## src/rtl/axis_fifo_slice_if.sv

```systemverilog
// AXI-Stream style payload/valid/ready bundle used on both sides of the slice.
//
// Handshake: a word moves on a rising clk edge where valid and ready are both 1.
// The sender must hold valid and data stable until that transfer happens.
// The receiver may drive ready independently of valid.
interface axis_fifo_slice_if #(
  parameter int DataWidth = 16
) ();
  logic [DataWidth-1:0] data;
  logic                 valid;
  logic                 ready;

  // The producing side drives payload and valid and samples ready.
  modport master (
    output data,
    output valid,
    input  ready
  );

  // The consuming side samples payload and valid and drives ready.
  modport slave (
    input  data,
    input  valid,
    output ready
  );
endinterface

```

## src/rtl/axis_fifo_slice.sv

```systemverilog
// Register slice / small FIFO for stream stages.
// The slice drives both s_axis.ready and m_axis.valid straight from flops.
// The head word lives in a dedicated output register.
// The remaining Depth-1 words queue in a ring buffer behind it.
// A word arriving while the ring is empty goes straight into the output register,
// provided that register is empty or is being drained. This gives one cycle of latency.
module axis_fifo_slice #(
  parameter int DataWidth  = 16,
  parameter int Depth      = 4,
  parameter int AlmostFull = 3
) (
  input  logic                       clk_i,
  input  logic                       rst_ni,
  input  logic                       flush_i,
  axis_fifo_slice_if.slave           s_axis,
  axis_fifo_slice_if.master          m_axis,
  output logic [$clog2(Depth+1)-1:0] count_o,
  output logic                       almost_full_o
);

  localparam int CntW      = $clog2(Depth + 1);
  localparam int RingDepth = Depth - 1;
  localparam int PtrW      = (RingDepth > 1) ? $clog2(RingDepth) : 1;

  // Ring pointers wrap at RingDepth. RingDepth is generally not a power of two.
  function automatic logic [PtrW-1:0] ptr_inc(input logic [PtrW-1:0] p);
    if (p == PtrW'(RingDepth - 1)) begin
      return '0;
    end
    return p + PtrW'(1);
  endfunction

  logic [DataWidth-1:0] ring_q [RingDepth];
  logic [DataWidth-1:0] out_data_q;
  logic [PtrW-1:0]      wr_ptr_q;
  logic [PtrW-1:0]      rd_ptr_q;
  logic [CntW-1:0]      count_q;
  logic [CntW-1:0]      count_next;
  logic [CntW-1:0]      ring_cnt;
  logic                 s_ready_q;
  logic                 m_valid_q;

  logic wr;
  logic rd;
  logic ring_empty;
  logic out_load;
  logic ring_pop;
  logic bypass;
  logic ring_push;

  // Decode this cycle's transfers and decide where the incoming word goes.
  // The output register holds a word whenever count_q is non-zero.
  // The ring therefore holds count_q minus that one word.
  always_comb begin
    wr         = s_axis.valid & s_ready_q;
    rd         = m_valid_q & m_axis.ready;
    ring_cnt   = count_q - CntW'(m_valid_q);
    ring_empty = (ring_cnt == '0);
    out_load   = !m_valid_q || rd;
    ring_pop   = out_load && !ring_empty;
    bypass     = out_load && ring_empty && wr;
    ring_push  = wr && !bypass;
    count_next = count_q + CntW'(wr) - CntW'(rd);
  end

  // Control state. Flush has the same effect as reset, and any transfer in that cycle is dropped.
  always_ff @(posedge clk_i) begin
    if (!rst_ni || flush_i) begin
      count_q   <= '0;
      s_ready_q <= 1'b1;
      m_valid_q <= 1'b0;
      wr_ptr_q  <= '0;
      rd_ptr_q  <= '0;
    end else begin
      count_q   <= count_next;
      s_ready_q <= (count_next != CntW'(Depth));
      m_valid_q <= (count_next != '0);
      if (ring_push) begin
        wr_ptr_q <= ptr_inc(wr_ptr_q);
      end
      if (ring_pop) begin
        rd_ptr_q <= ptr_inc(rd_ptr_q);
      end
    end
  end

  // Payload storage has no reset. Stale contents are masked by the cleared valid and count.
  always_ff @(posedge clk_i) begin
    if (ring_push) begin
      ring_q[wr_ptr_q] <= s_axis.data;
    end
    if (ring_pop) begin
      out_data_q <= ring_q[rd_ptr_q];
    end else if (bypass) begin
      out_data_q <= s_axis.data;
    end
  end

  assign s_axis.ready  = s_ready_q;
  assign m_axis.valid  = m_valid_q;
  assign m_axis.data   = out_data_q;
  assign count_o       = count_q;
  assign almost_full_o = (count_q >= CntW'(AlmostFull));

endmodule

```

## src/flat_wrapper.sv

```systemverilog
// flat-port wrapper written by rule: the top's interface ports become plain ports
module axis_fifo_slice_flat 
#(
  parameter int DataWidth  = 16,
  parameter int Depth      = 4,
  parameter int AlmostFull = 3
)
  (clk_i, rst_ni, flush_i, count_o, almost_full_o, s_axis_data, s_axis_valid, s_axis_ready, m_axis_data, m_axis_valid, m_axis_ready);
  axis_fifo_slice_if #(.DataWidth(DataWidth)) s_axis_i ();
  axis_fifo_slice_if #(.DataWidth(DataWidth)) m_axis_i ();
  input  logic clk_i;
  input  logic rst_ni;
  input  logic flush_i;
  output logic [$clog2(Depth+1)-1:0] count_o;
  output logic almost_full_o;
  input wire logic [$bits(s_axis_i.data)-1:0] s_axis_data;
  input wire logic [$bits(s_axis_i.valid)-1:0] s_axis_valid;
  output wire logic [$bits(s_axis_i.ready)-1:0] s_axis_ready;
  output wire logic [$bits(m_axis_i.data)-1:0] m_axis_data;
  output wire logic [$bits(m_axis_i.valid)-1:0] m_axis_valid;
  input wire logic [$bits(m_axis_i.ready)-1:0] m_axis_ready;
  assign s_axis_i.data = s_axis_data;
  assign s_axis_i.valid = s_axis_valid;
  assign s_axis_ready = s_axis_i.ready;
  assign m_axis_data = m_axis_i.data;
  assign m_axis_valid = m_axis_i.valid;
  assign m_axis_i.ready = m_axis_ready;
  axis_fifo_slice #(.DataWidth(DataWidth), .Depth(Depth), .AlmostFull(AlmostFull)) u_core (.clk_i(clk_i), .rst_ni(rst_ni), .flush_i(flush_i), .s_axis(s_axis_i), .m_axis(m_axis_i), .count_o(count_o), .almost_full_o(almost_full_o));
endmodule
```

## config.mk

```make
export PLATFORM = ihp-sg13g2
export DESIGN_NAME = axis_fifo_slice_flat
export DESIGN_NICKNAME = d
export VERILOG_FILES = /design/src/rtl/axis_fifo_slice_if.sv /design/src/rtl/axis_fifo_slice.sv /design/src/flat_wrapper.sv
export SDC_FILE = /design/constraint.sdc
export NUM_CORES = 1
export LEC_CHECK = 0
export BUFFER_PORTS_ARGS = -buffer_cell sg13g2_buf_2
export CORE_MARGIN = 20
export CORE_UTILIZATION = 43
export DETAILED_ROUTE_END_ITERATION = 8
export GPL_TIMING_DRIVEN = 0
export SLEW_MARGIN = 10
export SYNTH_ARGS = -nofsm -noshare
export SYNTH_HDL_FRONTEND = slang
export SYNTH_SLANG_ARGS = --single-unit
```

## constraint.sdc

```tcl
create_clock -name clk_i -period 3.16 [get_ports clk_i]
set_clock_uncertainty 0.2 [all_clocks]
set_input_delay 0.632 -clock clk_i [delete_from_list [all_inputs] [get_ports clk_i]]
set_output_delay 0.632 -clock clk_i [all_outputs]
set_load 0.02 [all_outputs]
```

==> impl_results.md, run 1 <==
- Outcome: finished, violations left
- Violated checks: max-fanout violations
- Die X: 166.8 um
- Final Util: 0.5495
- Psw: about 0.5 mW
- # nets final: 500
- Clock buffer depth: 2
- FP Rows: 32
- Hold-fix buffers at CTS: 0
- Post-DP HPWL: 9.297 mm
- #FFs+latches synth: 75
- First-pass GRT wire length: 19.59 mm
- Total Routing Usage GR: 0.06317
- WL Metal2: 6.607 mm
- Initial antenna violation count: 0
- Placement Cell Area: 7972 um^2
- RD Place Congestion: 0.5301
- Vias in the first global route: 2898
- Final instance area: 8392 um^2
- Initial Util: 0.4525
- Proportion of layout cells with a drive suffix above 1: 0.1577
- Ports: 43
- Sequential share of power: 0.596
- Part of the power in the clock network: 0.241
- Commonest cells post-synth: 80 x mux2_1, 75 x dfrbpq_1, 22 x inv_1
- Internal power: 2.133 mW
- Final non-filler cell total: 482
- DRC errors left: 0
- Arrival time worst endpoint: 1160 ps
- CP Max Fanout: 8
- Final WS setup: 1168 ps
- Sw Share: 0.1906
- Clk slew on worst S/H paths: 30 ps
- Fill cells: around 840
- Max Transition Viols Final: 0
- Area growth syn-to-layout: 21.45%
- Chip height: 166.8 um
- TritonCTS Buffers: 17
- Port Buffers: 42
- WL per Instance: 25.59 um
- Crit path time final: ~2000 ps
- Clock Latency Late Sink: 330 ps
- Syn Area/Cell: 21.32 um^2
- Slew of the pin with the lowest slew margin: 302.3 ps
- Vias per cell: 5.469
- 1st-pass router iterations: 4
- GRT Residual Overflow: 0
- WS Path Type: flip-flop to output port
- DR WL Metal4: 106 um
- Placed Instances: 460
- Detail Route Antenna Nets: 0
- Mapped Cells: between 300 and 400
- Synth top area share: 0.5318
- Placeable Area: 15270 um^2
- Max-fanout violation count: 1
- Detailed router's first-iteration violation count: 116
- Worst setup EP type: output port
- CTS H-tree depth: 4
- Fmax: 502.0 MHz
- Sequential share of the synthesized area: 0.5318
- Maximum vdd drop: 0.004863 V
- CTS tree: built
- Full die area: around 28000 um^2
- Synth top area cells: dfrbpq_1 53%, mux2_1 21%, a221oi_1 3.4%
- Fin crit share: 0.6304
- DP Worst Slack: approximately 1100 ps
- Final setup vio count: 0
- Clock root buffer: buf_4
- # Max-Cap Violations: 0
- RSZ-0062 raised after global routing: no
- Critical path required time: 2330 ps
- Largest net degree at the start of global routing: 17
- Worst Hold Slack: 117.1 ps
- Dominant synthesized flop cell: dfrbpq_1
- Yosys synthesis warning count: 1
- Combinational Power Share: 0.163
- Routed wl Metal3: around 5.6 mm
- Top Metal Used: Metal4
- Post-CTS setup buffer count: 0
- Pwr per Cell Area: 314.0 nW/um^2
- Rel. slew slack: 0.8794
- Clk sink count: 75
- Routed Wire Length: 12.33 mm
- Critical Path Start Type: flip-flop
- Most numerous cell in the Yosys netlist: mux2_1
- Total Power: 2.635 mW
- Via Count: ~2600
- Area leader, netlist: dfrbpq_1
- P_leak: 476.9 nW
- ANT cells: 0
- Distinct cells, synth: 28
- Hold/Removal Path Class: flip-flop to flip-flop
- Number of tapcells: 0
- Area of the mapped netlist: approximately 7000 um^2
- Final Hold Fails: 0
- TNS Setup: 0 ps
- CTS resizes: 0
## cells in the final DEF (no fill, tap or decap), types with 3 or more instances in the layout
cell type / count
nand4_1: 9
dfrbpq_1: 75
inv_1: 27
nand3b_1: 18
buf_2: 49
buf_8: 21
buf_16: 3
buf_1: 31
mux2_1: 80
nand2_1: 20
nand2b_1: 4
o21ai_1: 5
a221oi_1: 16
tiehi: 75
nor3_1: 3
nand3_1: 20
xnor2_1: 3
nor2_1: 3
a21oi_1: 8
## power by group through the flow
stage	Sequential [mW]	Combinational (mW)	Clock, mW
2_1_floorplan	1.61	0.270	0
3_3_place_gp	1.58	0.417	0
3_5_place_dp	1.59	0.430	0
4_1_cts	1.57	0.434	0.652
5_1_grt	1.58	0.477	0.688
6_report	1.57	0.429	0.636
## flip-flops by register name, indices dropped and copies added, names as in the netlist, named ones only
register	count
u_core.ring_q	48
u_core.m_axis.data	16
u_core.count_o	3
u_core.rd_ptr_q	2
u_core.wr_ptr_q	2
u_core.m_axis.valid	1
u_core.s_axis.ready	1
## cell families after synthesis
group,share of synthesized area
XOR/XNOR,0.006303
flip-flops,0.5318
AO/OA/AOI/OAI,0.05593
AND/OR/NAND/NOR,0.1200
other,0.001050
buffers and inverters,0.07484
multiplexers,0.2101
## worst paths after layout
kind | cells after the start | endpoint | slack (ps) | startpoint
max | 5 | almost_full_o | 1170 | u_core.count_o[0]$_SDFF_PP0_
min | 1 | u_core.ring_q[1][6]$_DFFE_PP_ | 120 | u_core.ring_q[1][6]$_DFFE_PP_
max reg2reg | 9 | u_core.ring_q[0][13]$_DFFE_PP_ | 1270 | u_core.count_o[1]$_SDFF_PP0_
min reg2reg | 1 | u_core.ring_q[1][6]$_DFFE_PP_ | 120 | u_core.ring_q[1][6]$_DFFE_PP_
## final cells by class
class | count | area [um^2] | area share
inverters | 22 | 119.8 | 0.01427
flip-flops and latches | 75 | 3674 | 0.4378
multi-input cells | 200 | 2711 | 0.3230
clock inverters | 5 | 27.22 | 0.003243
plain buffers | 26 | 397.4 | 0.04735
tie cells | 75 | 544.3 | 0.06486
clock buffers | 17 | 391.9 | 0.04670
repair buffers | 62 | 526.2 | 0.06270
## worst max-delay path: stages, from the launching register on
cell and delay [ps]:
dfrbpq_1 210, buf_2 100, buf_1 170, inv_1 120, o21ai_1 110, buf_2 120
## per-layer routing
metal | vias up | global-route usage
Metal3 | 18 | 0.1053
Metal4 | 0 | 0
Metal2 | 1157 | 0.1524
Metal5 | - | 0
Metal1 | 1461 | -
Power figures use the tool's default switching activity.
==> run 2, diff against run 1 <==
--- a/config.mk
+++ b/config.mk
@@ -5,11 +5,13 @@
 export SDC_FILE = /design/constraint.sdc
 export NUM_CORES = 1
 export LEC_CHECK = 0
+export ABC_AREA = 1
 export BUFFER_PORTS_ARGS = -buffer_cell sg13g2_buf_2
 export CORE_MARGIN = 20
 export CORE_UTILIZATION = 43
 export DETAILED_ROUTE_END_ITERATION = 8
 export GPL_TIMING_DRIVEN = 0
+export PLACE_DENSITY = 0.66
 export SLEW_MARGIN = 10
 export SYNTH_ARGS = -nofsm -noshare
 export SYNTH_HDL_FRONTEND = slang
==> constraint.sdc (replaced) <==
create_clock -name clk_i -period 1.6 [get_ports clk_i]
set_clock_uncertainty 0.2 [all_clocks]
set_input_delay 0.32 -clock clk_i [delete_from_list [all_inputs] [get_ports clk_i]]
set_output_delay 0.32 -clock clk_i [all_outputs]
set_load 0.02 [all_outputs]
==> run 2 against run 1 <==
Effect of this change:
- the flow still finishes with violations (max-fanout violations)
- flip-flop and latch count unchanged
- largest power group unchanged
- first-iteration DRC count up 12%
- design area down 1.0%
- sequential share of layout area up 0.49 points
- worst hold slack worse by 100 ps
- sequential power up 120%
==> impl_results.md, run 2 <==
- Clock buffer depth: 2
- FP Rows: 31
- Ports: 43
- Commonest cells post-synth: 75 x dfrbpq_1, 66 x o21ai_1, 61 x nand2_1
- Rel. slew slack: 0.9018
- Detail Route Antenna Nets: 0
- Reg with most FFs: u_core.ring_q
- Worst setup EP type: flip-flop
- Violated checks: max-fanout violations
- Most common cell after layout, fill and taps aside: tiehi
- Beginning of the worst hold path: s_axis_data[12]
- Port Buffers: 42
- Critical Path Start Type: flip-flop
- Final Util: 0.5746
- Clk slew on worst S/H paths: approximately 30 ps
- Distinct cells, synth: 20
- Final instance area: 8306 um^2
- Sequential share of power: 0.588
- Metal4 Resource Use GR: 0.0006848
- Worst R2R Start: u_core.count_o[1]$_SDFF_PP0_
- Max-fanout violation count: 1
- Most frequent cells in the layout: 75 x tiehi, 73 x dfrbpq_1, 66 x o21ai_1, 61 x nand2_1, 58 x buf_2
- Outcome: finished, violations left
- Fmax: 672.7 MHz
- Chip height: 163.6 um
- #FFs+latches synth: 75
- Arrival time worst endpoint: around 1500 ps
- Sw Share: 0.2262
- Hold Crit Endpoint: u_core.m_axis.data[12]$_DFFE_PP_
- Full die area: around 27000 um^2
- DRC errors left: 0
- Part of the power in the clock network: 0.216
- Critical R2R Capture: u_core.ring_q[1][14]$_DFFE_PP_
- CP Max Fanout: 8
- Placement Cell Area: 7608 um^2
- Mapped Cells: 392
- Routed Wire Length: approximately 13 mm
- CTS H-tree depth: 4
- Die X: 163.6 um
- Area growth syn-to-layout: 26.50%
- Initial Util: 0.4542
- Combinational Power Share: 0.196
- Syn Area/Cell: approximately 17 um^2
- Placed Instances: 525
- Worst reg2reg path depth: 9
- 1st-pass router iterations: 4
- Vias in the first global route: a little over 3000
- Mux contribution to synthesized area: 0.04421
- Yosys synthesis warning count: 1
- Post-DP HPWL: between 9 and 10 mm
- WS Path Type: flip-flop to flip-flop
- Hold Path Cell Cnt: 3
- Via Count: 2908
- Vias per cell: 5.165
- Compound-Gate Fraction of Synth Area: 0.1221
- RD Place Congestion: roughly 0.49
- Clock Latency Late Sink: 340 ps
- Busiest metal layer after global routing: Metal2
- Largest register FFs: between 40 and 50
- Worst Hold Slack: 16.54 ps
- Most numerous cell in the Yosys netlist: dfrbpq_1
- Crit path time final: about 1500 ps
- Maximum vdd drop: 0.01128 V
- WL per Instance: 22.55 um
- # Max-Cap Violations: 0
- Final setup vio count: 0
- Critical path required time: 1590 ps
- Hold/Removal Path Class: primary input to flip-flop
- Number of tapcells: 0
- Slew of the pin with the lowest slew margin: 246.3 ps
- Synth top area cells: dfrbpq_1 56%, o21ai_1 9.1%, nand2_1 6.7%
- CTS tree: built
- First-pass GRT wire length: between 15 and 20 mm
- Final Hold Fails: 0
- Fin crit share: 0.9290
- Clk sink count: 75
- Initial antenna violation count: 0
- Synth top area share: 0.5595
- Area of the mapped netlist: between 6000 and 7000 um^2
- Final non-filler cell total: 563
- Proportion of layout cells with a drive suffix above 1: 0.1776
- XOR/XNOR share of the synthesized area: 0.002211
- Detailed router's first-iteration violation count: 130
- R2r setup slk: 110 ps
- Placeable Area: around 14000 um^2
- Clock root buffer: buf_4
- GRT Residual Overflow: 0
- # nets final: ~580
- RSZ-0062 raised after global routing: no
- Metal3 usage: 0.1084
- Simple-Gate Fraction of Synth Area: 0.1802
- Total Routing Usage GR: 0.06744
- P_leak: 432.4 nW
- Max Transition Viols Final: 0
- Dominant synthesized flop cell: dfrbpq_1
- Pwr per Cell Area: 706.6 nW/um^2
- Largest family of logic cells by synthesized area: simple AND/OR/NAND/NOR gates
- ANT cells: 0
- TritonCTS Buffers: 17
- Area leader, netlist: dfrbpq_1
- Largest net degree at the start of global routing: 17
- GR Util Metal2: 0.1674
- Internal power: 4.541 mW
- Psw: 1.328 mW
- Sequential share of the synthesized area: 0.5595
run 2: cell types whose count changed after synthesis, moves of 6 or more:
cell | before | now
a221oi_1 | 16 | 0
nand2_2 | 1 | 7
nor3_1 | 3 | 19
o21ai_1 | 5 | 66
nor2_1 | 3 | 26
nand3b_1 | 18 | 0
nand2_1 | 20 | 61
nand4_1 | 9 | 0
nor2b_1 | 0 | 19
mux2_1 | 80 | 16
a21oi_1 | 8 | 21
inv_1 | 22 | 42
buf_8 | 5 | 12
nand3_1 | 20 | 10
run 2: power by group through the flow:
stage               combinational (mW)  clock [mW]  sequential (mW)
finish                            1.15        1.27             3.45
global route                      1.29        1.39             3.48
CTS                               1.15        1.29             3.45
detailed placement                1.12           0             3.47
floorplan                        0.622           0             3.56
global placement                  1.07           0             3.46
run 2: kinds of logic (layout without fill, tap and decap cells):
family,after synthesis,count (layout)
buffers and inverters,65,162
AOI/OAI and AO/OA,88,88
DFF,75,75
and+or+nand+nor,146,146
muxes,16,16
xor gates and xnor gates,1,1
other,1,75
run 2: routing by layer:
metal / wire length [um] / part of all wire
Metal5: 0 / 0
Metal3: 5736 / 0.45
Metal2: 6595 / 0.52
Metal4: 361 / 0.028
run 2: worst max path at each step:
stage	startpoint	to	cells after the start
global route	u_core.count_o[1]$_SDFF_PP0_	u_core.ring_q[1][14]$_DFFE_PP_	10
global placement	s_axis_valid	u_core.m_axis.data[12]$_DFFE_PP_	8
CTS	u_core.count_o[0]$_SDFF_PP0_	u_core.ring_q[0][10]$_DFFE_PP_	11
detailed placement	s_axis_valid	u_core.ring_q[1][14]$_DFFE_PP_	12
floorplan	u_core.count_o[0]$_SDFF_PP0_	u_core.ring_q[2][11]$_DFFE_PP_	10
finish	u_core.count_o[1]$_SDFF_PP0_	u_core.ring_q[1][14]$_DFFE_PP_	9
run 2: area by class of cell:
type / instances / area (um^2)
buffer: 22 / 361.1
clock buffer: 17 / 391.9
clock inverter: 5 / 27.22
fill: 793 / 6149
inverter: 43 / 235.9
multi-input combinational: 251 / 2290
sequential: 75 / 3678
tie: 75 / 544.3
timing repair buffer: 75 / 778.4
run 2: critical path, cell delays in order (launching register included):
cell and delay, ps:
dfrbpq_1 260, nor2_1 70, nand3_1 80, nor2_2 60
nor2_2 90, nand3_1 120, buf_8 120, buf_8 80
buf_2 140, o21ai_1 130
run 2: through the flow:
stage	total power [mW]	TNS, ps	setup slack [ps]
after floorplan	4.178	0	271.7
after global placement	4.527	-17.75	-11.40
after detailed placement	4.590	-10730	-268.2
after CTS	5.889	0	8.019
after global routing	6.160	0	7.913
final	5.869	0	113.5
run 2: what timing repair did:
action                                  in CTS  in global routing
endpoints found under the setup margin      46                 60
pin swaps                                    1                  1
hold endpoints to repair                    18                  2
setup buffers                                2                  0
hold buffers                                13                  1
gates resized for setup                      0                 18
